===== src/rtl/instr_fetch_unit.sv =====
// instr_fetch_unit
//   Fetch stage: owns the PC, drives the instruction memory's combinational
//   read port, and captures {pc, instr} pairs into a 2-entry queue that
//   feeds decode over a valid/ready handshake. A redirect flushes the queue
//   and reloads the PC.
//
//   Optional feature macro: FETCH_ALIGN_CHECK_EN
//     defined   - misaligned redirect target flushes, sets sticky misalign_err
//                 and halts fetch until an aligned redirect arrives.
//     undefined - low two target bits are dropped; misalign_err stays 0.
//
// Ports
//   clk, rst                 clock, async active-high reset
//   imem_address      out    read address (always the current PC)
//   imem_read_write   out    constant 0 (read)
//   imem_data         in     instruction word for imem_address
//   redirect_valid/pc in     load new PC and flush queue
//   out_valid/ready   hs     decode handshake on the queue head
//   out_instr/out_pc  out    queue head contents
//   misalign_err      out    sticky misaligned-redirect flag
module instr_fetch_unit #(
    parameter int                   ADDRWIDTH = 32,
    parameter int                   DATAWIDTH = 32,
    parameter logic [ADDRWIDTH-1:0] RESET_PC  = '0
) (
    input  logic                 clk,
    input  logic                 rst,
    output logic [ADDRWIDTH-1:0] imem_address,
    output logic                 imem_read_write,
    input  logic [DATAWIDTH-1:0] imem_data,
    input  logic                 redirect_valid,
    input  logic [ADDRWIDTH-1:0] redirect_pc,
    output logic                 out_valid,
    input  logic                 out_ready,
    output logic [DATAWIDTH-1:0] out_instr,
    output logic [ADDRWIDTH-1:0] out_pc,
    output logic                 misalign_err
);

    typedef enum logic {RUN = 1'b0, HALT = 1'b1} state_e;

    localparam logic [ADDRWIDTH-1:0] ALIGN_MASK = {{(ADDRWIDTH-2){1'b1}}, 2'b00};

    state_e                 state_q, state_d;
    logic [ADDRWIDTH-1:0]   pc_q, pc_d;
    logic [1:0]             count_q, count_d;
    logic                   rd_ptr_q, rd_ptr_d;
    logic                   wr_ptr_q, wr_ptr_d;
    logic                   misalign_q, misalign_d;

    // Queue storage is deliberately not reset; count gates its visibility.
    logic [ADDRWIDTH-1:0]   q_pc_q    [2];
    logic [DATAWIDTH-1:0]   q_instr_q [2];

    logic halted, pop, push, misalign_bad;

    assign halted = (state_q == HALT);
    assign pop    = out_valid & out_ready;
    assign push   = !redirect_valid && !halted && ((count_q != 2'd2) || pop);

`ifdef FETCH_ALIGN_CHECK_EN
    assign misalign_bad = redirect_valid && (redirect_pc[1:0] != 2'b00);
`else
    assign misalign_bad = 1'b0;
`endif

    assign imem_address    = pc_q;
    assign imem_read_write = 1'b0;
    assign out_valid       = (count_q != 2'd0);
    assign out_instr       = q_instr_q[rd_ptr_q];
    assign out_pc          = q_pc_q[rd_ptr_q];
    assign misalign_err    = misalign_q;

    always_comb begin
        state_d    = state_q;
        pc_d       = pc_q;
        count_d    = count_q;
        rd_ptr_d   = rd_ptr_q;
        wr_ptr_d   = wr_ptr_q;
        misalign_d = misalign_q;
        if (redirect_valid) begin
            // Redirect wins over push/pop; any concurrent pop is discarded.
            count_d  = 2'd0;
            rd_ptr_d = 1'b0;
            wr_ptr_d = 1'b0;
            if (misalign_bad) begin
                state_d    = HALT;
                misalign_d = 1'b1;
            end else begin
                state_d = RUN;
                pc_d    = redirect_pc & ALIGN_MASK;
            end
        end else begin
            if (pop)
                rd_ptr_d = ~rd_ptr_q;
            if (push) begin
                wr_ptr_d = ~wr_ptr_q;
                pc_d     = pc_q + ADDRWIDTH'(4);
            end
            count_d = count_q + {1'b0, push} - {1'b0, pop};
        end
    end

    always_ff @(posedge clk or posedge rst) begin
        if (rst) begin
            state_q    <= RUN;
            pc_q       <= RESET_PC;
            count_q    <= 2'd0;
            rd_ptr_q   <= 1'b0;
            wr_ptr_q   <= 1'b0;
            misalign_q <= 1'b0;
        end else begin
            state_q    <= state_d;
            pc_q       <= pc_d;
            count_q    <= count_d;
            rd_ptr_q   <= rd_ptr_d;
            wr_ptr_q   <= wr_ptr_d;
            misalign_q <= misalign_d;
        end
    end

    always_ff @(posedge clk) begin
        if (push) begin
            q_pc_q[wr_ptr_q]    <= pc_q;
            q_instr_q[wr_ptr_q] <= imem_data;
        end
    end

endmodule


===== config.mk =====
export PLATFORM = ihp-sg13g2
export DESIGN_NAME = instr_fetch_unit
export DESIGN_NICKNAME = d
export VERILOG_FILES = /design/src/rtl/instr_fetch_unit.sv
export SDC_FILE = /design/constraint.sdc
export NUM_CORES = 1
export LEC_CHECK = 0
export ABC_AREA = 1
export BUFFER_PORTS_ARGS = -buffer_cell sg13g2_buf_4
export CAP_MARGIN = 20
export CORE_MARGIN = 25
export CORE_UTILIZATION = 45
export CTS_CLUSTER_DIAMETER = 150
export DETAILED_ROUTE_END_ITERATION = 8
export PLACE_DENSITY = 0.72
export SLEW_MARGIN = 15
export SYNTH_ARGS = -nofsm -noshare
export SYNTH_HDL_FRONTEND = slang
export SYNTH_SLANG_ARGS = --single-unit

===== constraint.sdc =====
create_clock -name clk -period 5.35 [get_ports clk]
set_input_delay 0.8025 -clock clk [delete_from_list [all_inputs] [get_ports clk]]
set_output_delay 0.8025 -clock clk [all_outputs]
set_load 0.005 [all_outputs]

# Word-level counts from Yosys, hierarchy flattened
# Memory sizes are Yosys's and may differ from the RTL's.
# Index checks and enable logic that the tools add are counted.
[totals]
regBits = 36
latchBits = 0
ram_bits = 128
mem_bits_ro = 0
inputBits = 68
memories = 2
[mem_list]
columns = ["name", "depth", "word_bits", "rd", "rd_ports_with_merged_regs", "write_ports", "line", "text"]
rows = [
  ["q_instr_q", 2, 32, 1, 0, 1, "53", "logic [DATAWIDTH-1:0] q_instr_q [2];"],
  ["q_pc_q", 2, 32, 1, 0, 1, "52", "logic [ADDRWIDTH-1:0] q_pc_q [2];"],
]
[op_classes]
addsub = 3
multipliers = 0
div = 0
n_lt_le_gt_ge = 0
eq_ne = 1
n_shift = 0
muxes = 9
n_bitwise = 3
reduce_logical = 6
[ops]
columns = ["cell", "count"]
rows = [
  ["32-bit two-way mux", 2],
  ["32-bit by 3-bit adder with 32-bit output (second input constant)", 1],
  ["1-bit two-way mux", 6],
  ["2-bit nonzero test", 3],
  ["2-bit by 1-bit adder with 2-bit output", 1],
  ["2-bit two-way mux", 1],
  ["2-bit != test (second input constant)", 1],
  ["1-bit inverter", 2],
  ["2-bit by 1-bit subtractor with 2-bit output", 1],
  ["1-bit AND", 1],
  ["1-bit logical AND", 1],
  ["1-bit logical NOT", 1],
  ["1-bit logical OR", 1],
]

# Longest topological paths before layout
# Gate-level depths: netlist (run 1).
[depth]
ltp_word = 7
ltp_mapped = 15
depth_no_buf = 15

# Worst setup path after synthesis (run 1)
# OpenSTA, ideal clock, no wires.
[synth_path]
kind = "register -> register"
startpoint = "register pc_q[2] (netlist: imem_address[2])"
endpoint = "register pc_q[31] (netlist: imem_address[31])"
arrival_time_ps = 1802
slack_ps = 3429
path_stages_with_launch = 16
n_path_buf = 0
synth_period_minus_slack_ps = 1921
cell_sequence = "dfrbpq_1 -> nand2_2 -> nor3_2 -> nand4_1 -> nor3_2 -> nand4_1 -> nor3_2 -> nand3_1 -> nor3_2 -> nand3_1 -> nor3_2 -> nand2_1 -> nand2_1 -> nand3_1 -> nand2_1 -> nand2_1"
[synth_between]
elab_chain_cells = 3
[synth_lines]
columns = ["element", "line", "text"]
rows = [
  ["from (decl)", "45", "logic [ADDRWIDTH-1:0] pc_q, pc_d;"],
  ["from (signal assigned)", "114", "pc_q <= pc_d;"],
  ["32-bit by 3-bit adder with 32-bit output", "98", "pc_d = pc_q + ADDRWIDTH'(4);"],
  ["32-bit two-way mux", "96", "if (push) begin"],
  ["32-bit two-way mux", "81", "if (redirect_valid) begin"],
]
# No other way between the ends. The select of a mux whose other input is x is not followed.
# A chain may end at the register's enable or synchronous reset.

# Worst setup path in the final report (run 1)
[layout_path]
startpoint = "input out_ready"
endpoint = "memory q_instr_q[0][9]"
[layout_between]
elab_chain_cells = 5
[layout_lines]
columns = ["element", "line", "text"]
rows = [
  ["from (decl)", "34", "input logic out_ready,"],
  ["1-bit AND", "58", "assign pop = out_valid & out_ready;"],
  ["1-bit logical OR", "59", "assign push = !redirect_valid && !halted && ((count_q != 2'd2) || pop);"],
  ["1-bit logical AND", "59", ""],
  ["1-bit two-way mux", "123", "if (push) begin"],
  ["1-bit two-way mux (not written as such)", "125", "q_instr_q[wr_ptr_q] <= imem_data;"],
  ["to (decl)", "53", ""],
]
# No other way between the ends.

==> results of run 1 <==
## worst reg2reg max path: stages (launching register included)
cell	delay (ns)
dfrbpq_1	0.24
nand2_2	0.11
nor3_2	0.11
nand4_1	0.19
nor3_2	0.14
nand4_1	0.27
nor3_2	0.17
nand3_1	0.21
nor3_2	0.14
nand3_1	0.22
nor3_2	0.19
nand2_1	0.13
nand2_1	0.06
nand3_1	0.07
nand2_1	0.04
nand2_1	0.04
## sequential cells by signal, indices dropped and copies added (netlist names)
signal        count
count_q           2
q_instr_q        64
rd_ptr_q          1
imem_address     30
wr_ptr_q          1
q_pc_q           60
## placed cells by master (no fill, tap or decap)
cell type,count
tiehi,124
xnor2_1,6
nand2_1,190
a221oi_1,1
nor2_2,1
buf_8,33
mux2_1,61
inv_2,5
tielo,6
a21oi_1,14
nor3_1,8
nor2_1,18
a22oi_1,7
buf_16,16
and3_1,1
nor3_2,5
buf_4,158
nand2_2,1
inv_1,83
o21ai_1,132
and2_1,1
dfrbpq_1,158
nand4_1,2
nand3_1,39
buf_1,63
## metal layers
layer,vias to the layer above,track usage [%],share of wire (%)
Metal3,56,11.4,43
Metal5,-,0,0.019
Metal4,2,0,1.1
Metal2,2604,18.6,56
Metal1,3255,-,-
## logic make-up (layout without fill, tap and decap cells)
| kind of cell | count (synthesis) | in the layout |
|---|---|---|
| simple gates | 266 | 266 |
| flops | 158 | 158 |
| compound gates | 154 | 154 |
| buf+inv | 136 | 358 |
| mux | 61 | 61 |
| xor+xnor | 6 | 6 |
| other cells | 2 | 130 |
## power by group through the flow
stage | Sequential, mW | Clock [mW] | Combinational, mW
final | 1.94 | 1.27 | 0.480
after global routing | 1.95 | 1.35 | 0.536
after CTS | 1.94 | 1.29 | 0.491
after detailed placement | 1.95 | 0 | 0.487
after global placement | 1.94 | 0 | 0.479
after floorplan | 1.92 | 0 | 0.242
## stage by stage
stage | util (%) | setup slack, ns | cells | power, mW
floorplan | - | 3.43 | 911 | 2.17
global placement | 57.0 | 2.45 | 1082 | 2.42
detailed placement | 57.0 | 2.44 | 1082 | 2.43
CTS | 62.2 | 2.80 | 1133 | 3.72
global route | 62.2 | 2.58 | 1133 | 3.83
finish | 62.2 | 2.80 | 1133 | 3.69
## path summary, 6_finish.rpt
kind / end / slack [ns] / cells after the start
max in group asynchronous: imem_address[25] / 3.66 / 6
min in group asynchronous: imem_address[14] / 0.68 / 2
worst min-delay path: q_pc_q[1][8] / 0.29 / 2
worst max-delay path: q_instr_q[0][9] / 2.80 / 12
worst max register to register: imem_address[31] / 2.91 / 15
worst min register to register: q_pc_q[1][8] / 0.29 / 2
## layout make-up
| type | count | area [um2] |
|---|---|---|
| tie | 130 | 943 |
| inverter | 86 | 477 |
| fill | 1496 | 11000 |
| sequential | 158 | 7740 |
| multi-input combinational | 487 | 4690 |
| clock inverter | 2 | 10.9 |
| timing repair buffer | 221 | 2750 |
| clock buffer | 49 | 1500 |
==> flow_summary.yaml, run 1 <==
critical_path:
  reg2reg_from: "imem_address[2]"
  cp-startpoint: "out_ready"
  arrival_ns: 2.78
  slowest_stage: "nand2_1"
  end_kind: "register"
  crit_path_max_incr_delay_ns: 0.32
  cp_common_cell: "buf_1"
  worstSetupPathType: "input pin to register"
  path_cells: "buf_4, inv_1, nand2_1, inv_1, nor2_1, nand2_1, buf_1, buf_1, buf_1, buf_1, buf_1, o21ai_1"
  critPathTopFamily: "buffers and inverters"
  cp_max_fo: 8
  critPathBufInv: 8
  startpoint_type: "input pin"
  cp_data_required_time_ns: 5.58
detailed_routing:
  drt-initial-drc-count: 229
  wl_mm: 26.8
  drc_errors: 0
  route.metal3.wl_mm: 11.5
  ant_nets: 0
  routedLengthmetal2_mm: 15.1
  vias: 5917
  firstDrtPassIters: 4
  wl_per_cell_um: 23.7
  viasPerCell: 5.22
  wl_metal4_um: 306
timing:
  max_slew_margin_pct: 86.5
  tns_ns: 0
  finalClockSkew_ns: 0.00609
  setup_violations: 0
  period_share_pct: 47.6
  finalHoldViolCount: 0
  hold_slack_ns: 0.286
  drv_fanout: 1
  rsz0062_at_grt: "false"
  tightest_slew_ns: 0.339
  slew_viol_final: 0
  fmax_mhz: 393
  fin_crit_ns: 2.55
synth:
  synthSimpleGateAreaFrac_pct: 15.7
  synthTopCellsByCount: "nand2_1 (190), dfrbpq_1 (158), o21ai_1 (132)"
  synth_top_area_cell: "dfrbpq_1"
  yosysWarnings: 1
  syn_area_per_cell_um2: 17.0
  mappedNetlistArea_um2: 13300
  yosys-top-cells-area: "dfrbpq_1 (58%), nand2_1 (10%), o21ai_1 (9.0%), mux2_1 (8.3%), inv_1 (3.3%)"
  synthCells: 783
  synth_comb_area_leader: "simple AND/OR/NAND/NOR gates"
  ys_ff_latch: 158
  synth_xor_xnor_area_share_pct: 0.655
  synth_ff_type: "dfrbpq_1"
  synthMostInstantiatedCell: "nand2_1"
  synth_cell_types: 24
  yosysTopAreaCellShare_pct: 58.2
  ys_seq_area_share_pct: 58.2
  muxShareOfSynthArea_pct: 8.32
  synth_compound_area_share_pct: 10.6
clocking:
  cts_max_level: 5
  clk_path_buf_depth: 3
  root_buffer: "buf_8"
  cts_made_buffers: 49
  clk_latency_ns: 0.37
  path_clk_slew_ns: 0.02
  hold_buffers: 0
  clkSinkCount: 158
  cts_setup_buffers: 0
  cts_tree: "done"
  postCtsResizedCells: 0
global_routing:
  grt_max_degree: 17
  grt_pass1_wl_mm: 40.8
  gr-total-overflow: 0
  grt_util_all_layers_pct: 7.30
  first_global_vias: 6154
  antenna_found_initial: 0
final_layout:
  layout-drive-gt1-share_pct: 19.3
  n_antenna_cell: 0
  final_area_um2: 18100
  areaGrowthSynthToFinish_pct: 36.2
  nNetsFinal: 1201
place:
  dp_hpwl_mm: 21.5
  post_dp_cell_area_um2: 16600
  io_buffers: 158
  place.gp.congestion: 0.562
die:
  tap_cells: 0
  coreArea_um2: 29100
  die_h_um: 222
  fp.dieArea_um2: 49300
  io_pins: 167
  placementRows: 45
  start_util_pct: 45.6
  die-width_um: 222
pwr:
  p_clk_share_pct: 34.5
  power_switching_mw: 0.679
  leakage_nw: 821
  p_int_mw: 3.01
  switching_share_pct: 18.4
  power.density_nw_per_um2: 204
  power_frac_seq_pct: 52.5
  ir_drop_mv: 2.89
  combPwrFrac_pct: 13.0
run_status:
  violations: "fanout limit"
  outcome: "finished with violations"
min_path:
  hold_path_class: "register to register"
  hold_start: "q_pc_q[1][8]"
job:
  max-cap-violations: 0
(Power assumes the default switching activity.)
==> run 2: changes to the inputs <==
--- a/config.mk
+++ b/config.mk
@@ -5,14 +5,14 @@
 export SDC_FILE = /design/constraint.sdc
 export NUM_CORES = 1
 export LEC_CHECK = 0
-export ABC_AREA = 1
+export ABC_AREA = 0
 export BUFFER_PORTS_ARGS = -buffer_cell sg13g2_buf_4
 export CAP_MARGIN = 20
 export CORE_MARGIN = 25
 export CORE_UTILIZATION = 45
 export CTS_CLUSTER_DIAMETER = 150
 export DETAILED_ROUTE_END_ITERATION = 8
-export PLACE_DENSITY = 0.72
+export PLACE_DENSITY = 0.74
 export SLEW_MARGIN = 15
 export SYNTH_ARGS = -nofsm -noshare
 export SYNTH_HDL_FRONTEND = slang
==> constraint.sdc (replaced) <==
create_clock -name clk -period 2.3 [get_ports clk]
set_input_delay 0.345 -clock clk [delete_from_list [all_inputs] [get_ports clk]]
set_output_delay 0.345 -clock clk [all_outputs]
set_load 0.005 [all_outputs]
==> run 2 against run 1 <==
Net effect: the run still ends with fanout limit unresolved; area after synthesis up 2.3%; register-to-register slack worse by 2.2 ns; sequential share of layout area up 0.22 points; final cell count down 19%; critical path depth down 7.
==> flow_summary.yaml, run 2 <==
clocking:
  cts_setup_buffers: 0
  clkSinkCount: 158
  postCtsResizedCells: 0
  cts_tree: "done"
  hold_buffers: 0
  cts_max_level: 5
  path_clk_slew_ns: 0.03
  clk_path_buf_depth: 3
  cts_made_buffers: 49
  clk_latency_ns: 0.37
  root_buffer: "buf_8"
job:
  max-cap-violations: 0
critical_path:
  rrSetupSlack_ns: 0.70
  cp_data_required_time_ns: 1.96
  startpoint_type: "register"
  crit_path_max_incr_delay_ns: 0.31
  end_kind: "output port"
  cp_max_fo: 8
  slowest_stage: "dfrbpq_1"
  worstSetupPathType: "register to output port"
  cp_common_cell: "buf_1"
  reg2reg_from: "imem_address[20]"
  arrival_ns: 1.50
  path_cells: "buf_2, buf_1, buf_1, mux2_1, buf_4"
  ff2ff_path_depth: 6
  r2r-end: "imem_address[28]"
detailed_routing:
  firstDrtPassIters: 4
  drt-initial-drc-count: 233
  drc_errors: 0
  viasPerCell: 5.54
  wl_metal4_um: 581
  ant_nets: 0
  wl_mm: 27.7
  routedLengthmetal2_mm: 14.6
  route.metal3.wl_mm: 12.5
  highest_layer: "Metal4"
  wl_per_cell_um: 30.0
  vias: 5107
pwr:
  power_frac_seq_pct: 51.9
  switching_share_pct: 18.1
  power.density_nw_per_um2: 502
  leakage_nw: 871
  power_mw: 9.05
  combPwrFrac_pct: 15.2
  p_clk_share_pct: 32.8
  ir_drop_mv: 8.55
  power_switching_mw: 1.64
  p_int_mw: 7.41
synth:
  ys_seq_area_share_pct: 56.9
  yosys-top-cells-area: "dfrbpq_1 (57%), mux2_1 (24%), buf_8 (2.8%), nand2_1 (2.6%), o21ai_1 (1.9%)"
  yosysWarnings: 1
  synthTopCellsByCount: "mux2_1 (180), dfrbpq_1 (158), nand2_1 (48)"
  ys_ff_latch: 158
  synth_ff_type: "dfrbpq_1"
  syn_area_per_cell_um2: 23.3
  synthCells: 583
  yosysTopAreaCellShare_pct: 56.9
  synth_top_area_cell: "dfrbpq_1"
  mappedNetlistArea_um2: 13600
  synth_cell_types: 32
  synthMostInstantiatedCell: "mux2_1"
timing:
  fmax_mhz: 542
  finalClockSkew_ns: 0.00496
  setup_violations: 0
  tightest_slew_ns: 0.345
  fin_crit_ns: 1.85
  finalHoldViolCount: 0
  rsz0062_at_grt: "false"
  setup_ws_ns: 0.454
  tns_ns: 0
  max_slew_margin_pct: 86.2
  period_share_pct: 80.3
  drv_fanout: 1
  slew_viol_final: 0
global_routing:
  antenna_found_initial: 0
  gr-total-overflow: 0
  grt_max_degree: 17
  grt_pass1_wl_mm: 42.0
  grt_util_all_layers_pct: 7.33
  first_global_vias: 5690
place:
  io_buffers: 158
  place.gp.congestion: 0.538
  dp_hpwl_mm: 22.0
  dp_slack_ns: 0.556
die:
  die-width_um: 224
  coreArea_um2: 29500
  die_h_um: 224
  start_util_pct: 46.2
  tap_cells: 0
  io_pins: 167
  fp.dieArea_um2: 50100
  placementRows: 45
final_layout:
  nNetsFinal: 990
  areaGrowthSynthToFinish_pct: 32.4
  layout-drive-gt1-share_pct: 23.5
  n_antenna_cell: 0
  final_cell_mix: "mux2_1 (180), dfrbpq_1 (158), buf_4 (158)"
  post-route-util_pct: 61.2
  regMostFlops: "q_instr_q"
  final_common_cell: "mux2_1"
  largest_reg_flops: 64
run_status:
  outcome: "finished with violations"
  violations: "fanout limit"
min_path:
  hold_depth: 3
  whs_endpoint: "imem_address[6]"
  hold_path_class: "input pin to register"
  hold_start: "redirect_pc[6]"
==> run 2: power by group through the flow <==
stage / Clock [mW] / Combinational [mW] / Sequential [mW]
final: 2.97 / 1.38 / 4.70
after global routing: 3.13 / 1.51 / 4.75
after CTS: 3.00 / 1.41 / 4.71
after detailed placement: 0 / 1.40 / 4.73
after global placement: 0 / 1.37 / 4.69
after floorplan: 0 / 0.803 / 4.62
==> run 2: metal layers <==
metal	GRT usage, %	vias up
Metal1	-	2722
Metal2	17.6	2307
Metal3	12.0	78
Metal4	0.335	0
Metal5	0	-
==> run 2: area by class of cell <==
| class | count | area (um2) |
|---|---|---|
| Fill cell | 1419 | 11400 |
| Sequential cell | 158 | 7740 |
| Multi-Input combinational cell | 363 | 5090 |
| Timing Repair Buffer | 211 | 2680 |
| Clock buffer | 49 | 1500 |
| Tie cell | 130 | 943 |
| Inverter | 9 | 49.0 |
| Clock inverter | 2 | 10.9 |
==> run 2: how the worst max path moves through the flow <==
stage	startpoint	endpoint	slack, ns	cells past startpoint
after global routing	rd_ptr_q	out_pc[18]	0.32	5
final	rd_ptr_q	out_pc[18]	0.45	5
after detailed placement	out_ready	q_instr_q[0][24]	0.56	8
after floorplan	imem_address[2]	imem_address[22]	1.09	7
after CTS	rd_ptr_q	out_pc[18]	0.39	5
after global placement	out_ready	q_instr_q[0][7]	0.59	8
==> run 2: through the flow <==
step / instances / instance area [um2] / hold WS (ns)
finish: 922 / 18000 / 0.146
detailed placement: 871 / 16500 / 0.280
floorplan: 711 / 14500 / 0.263
CTS: 922 / 18000 / 0.122
global placement: 871 / 16500 / 0.273
global route: 922 / 18000 / 0.119
==> run 2: cell families after synthesis <==
group	synth area share [%]
muxes	24.4
other	0.107
DFF	56.9
xor gates and xnor gates	2.45
and+or+nand+nor	7.89
buffers and inverters	5.59
AOI/OAI and AO/OA	2.65
==> run 2: worst max-delay path: cells and delay by family (launching register included) <==
| family | cells | cell delay [ns] |
|---|---|---|
| buffers and inverters | 4 | 0.62 |
| flip-flops | 1 | 0.31 |
| multiplexers | 1 | 0.21 |
==> run 3: changes to the inputs <==
--- a/config.mk
+++ b/config.mk
@@ -12,7 +12,7 @@
 export CORE_UTILIZATION = 45
 export CTS_CLUSTER_DIAMETER = 150
 export DETAILED_ROUTE_END_ITERATION = 8
-export PLACE_DENSITY = 0.74
+export PLACE_DENSITY = 0.72
 export SLEW_MARGIN = 15
 export SYNTH_ARGS = -nofsm -noshare
 export SYNTH_HDL_FRONTEND = slang
==> constraint.sdc (replaced) <==
create_clock -name clk -period 1.7 [get_ports clk]
set_input_delay 0.255 -clock clk [delete_from_list [all_inputs] [get_ports clk]]
set_output_delay 0.255 -clock clk [all_outputs]
set_load 0.005 [all_outputs]
==> run 3 against run 2 <==
Net effect: the flow still finishes with violations (fanout limit); flip-flop and latch count is the same; total power grew 35%; clock-buffer cell count is the same; global-route usage shrank 0.14 points.
==> flow_summary.yaml, run 3 (synthesis results as in run 2) <==
run_status:
  outcome: "finished with violations"
  violations: "fanout limit"
min_path:
  hold_start: "redirect_pc[13]"
  whs_endpoint: "imem_address[13]"
  hold_depth: 3
  hold_path_class: "input pin to register"
critical_path:
  worstSetupPathType: "register to output port"
  reg2reg_from: "imem_address[2]"
  arrival_ns: 1.28
  critPathBufInv: 3
  cp_data_required_time_ns: 1.44
  startpoint_type: "register"
  slowest_stage: "dfrbpq_2"
  end_kind: "output port"
  rrSetupSlack_ns: 0.23
  critPathTopFamily: "buffers and inverters"
  cp_max_fo: 8
  r2r-end: "imem_address[20]"
  ff2ff_path_depth: 5
  crit_path_max_incr_delay_ns: 0.25
  path_cells: "buf_2, buf_1, mux2_1, buf_4"
final_layout:
  nNetsFinal: 993
  final_area_um2: 18100
  regMostFlops: "q_instr_q"
  largest_reg_flops: 64
  areaGrowthSynthToFinish_pct: 32.7
  layout-drive-gt1-share_pct: 24.2
  n_antenna_cell: 0
  post-route-util_pct: 61.3
  final_cell_mix: "mux2_1 (180), buf_4 (159), dfrbpq_1 (157)"
  final_common_cell: "mux2_1"
  fillers: 1415
detailed_routing:
  ant_nets: 0
  vias: 5058
  route.metal3.wl_mm: 12.2
  drc_errors: 0
  wl_mm: 27.1
  wl_per_cell_um: 29.2
  routedLengthmetal2_mm: 14.3
  firstDrtPassIters: 4
  wl_metal4_um: 595
  drt-initial-drc-count: 236
  viasPerCell: 5.47
timing:
  slew_viol_final: 0
  fmax_mhz: 653
  max_slew_margin_pct: 86.8
  setup_ws_ns: 0.170
  tightest_slew_ns: 0.330
  rsz0062_at_grt: "false"
  tns_ns: 0
  finalHoldViolCount: 0
  period_share_pct: 90.0
  setup_violations: 0
  finalClockSkew_ns: 0.00396
  drv_fanout: 1
  fin_crit_ns: 1.53
job:
  max-cap-violations: 0
clocking:
  cts_max_level: 5
  root_buffer: "buf_8"
  clkSinkCount: 158
  path_clk_slew_ns: 0.03
  cts_made_buffers: 49
  cts_tree: "done"
  clk_latency_ns: 0.37
  clk_path_buf_depth: 3
die:
  die-width_um: 224
  die_h_um: 224
  tap_cells: 0
  fp.dieArea_um2: 50100
  placementRows: 45
  coreArea_um2: 29500
  start_util_pct: 46.2
  io_pins: 167
global_routing:
  grt_util_all_layers_pct: 7.19
  first_global_vias: 5692
  grt_pass1_wl_mm: 41.5
  antenna_found_initial: 0
  grt_max_degree: 17
  gr-total-overflow: 0
place:
  post_dp_cell_area_um2: 16500
  place.gp.congestion: 0.540
  dp_hpwl_mm: 21.5
  dp_slack_ns: 0.228
  io_buffers: 158
pwr:
  power.density_nw_per_um2: 677
  ir_drop_mv: 11.2
  leakage_nw: 868
[run 3: cell count changes in the layout (fill, tap and decap cells not counted), sizes merged]
cell / delta
buf: +3
[run 3: metal layers]
layer   global-route usage (%)  vias up  part of all wire (%)
Metal4                   0.318        0                   2.2
Metal5                       0        -                     0
Metal1                       -     2718                     -
Metal2                    17.2     2263                    53
Metal3                    11.8       77                    45
[run 3: power breakdown]
group,total [mW],switching (mW),internal [mW]
clock network,4.01,1.22,2.79
logic,1.87,0.646,1.22
registers,6.35,0.325,6.02
[run 3: timing repair]
item,in CTS,in global routing
hold buffers,0,0
setup endpoints to repair,0,29
setup buffers,0,0
gates resized for setup,0,1
[run 3: cell type report]
class,count,area (um2),share of cell area (%)
Timing Repair Buffer,214,2720,15.1
Tie cell,130,943,5.22
Multi-Input combinational cell,363,5090,28.2
Inverter,9,49.0,0.271
Clock buffer,49,1500,8.33
Sequential cell,158,7740,42.9
Clock inverter,2,10.9,0.0603
[run 3: worst max path at each step]
stage | start | end | cells after the start | slack [ns]
floorplan | imem_address[2] | imem_address[22] | 7 | 0.49
global placement | out_ready | q_instr_q[1][11] | 7 | 0.26
detailed placement | imem_address[2] | imem_address[20] | 5 | 0.23
CTS | rd_ptr_q | out_pc[9] | 4 | 0.01
global route | imem_address[20] | imem_address[28] | 6 | 0.06
finish | rd_ptr_q | out_pc[9] | 4 | 0.17
[run 3: per-stage QoR]
stage	power, mW	cells	hold slack [ns]
after floorplan	7.34	711	0.263
after global placement	8.21	874	0.272
after detailed placement	8.29	874	0.279
after CTS	12.3	925	0.0326
after global routing	12.7	925	0.0318
final	12.2	925	0.0512
[run 3: worst register-to-register path, stage by stage (launching register included)]
cell and delay [ns]:
dfrbpq_1 0.24, and2_2 0.17, and4_1 0.28, nand3_1 0.34, o21ai_1 0.20, nand3_1 0.12
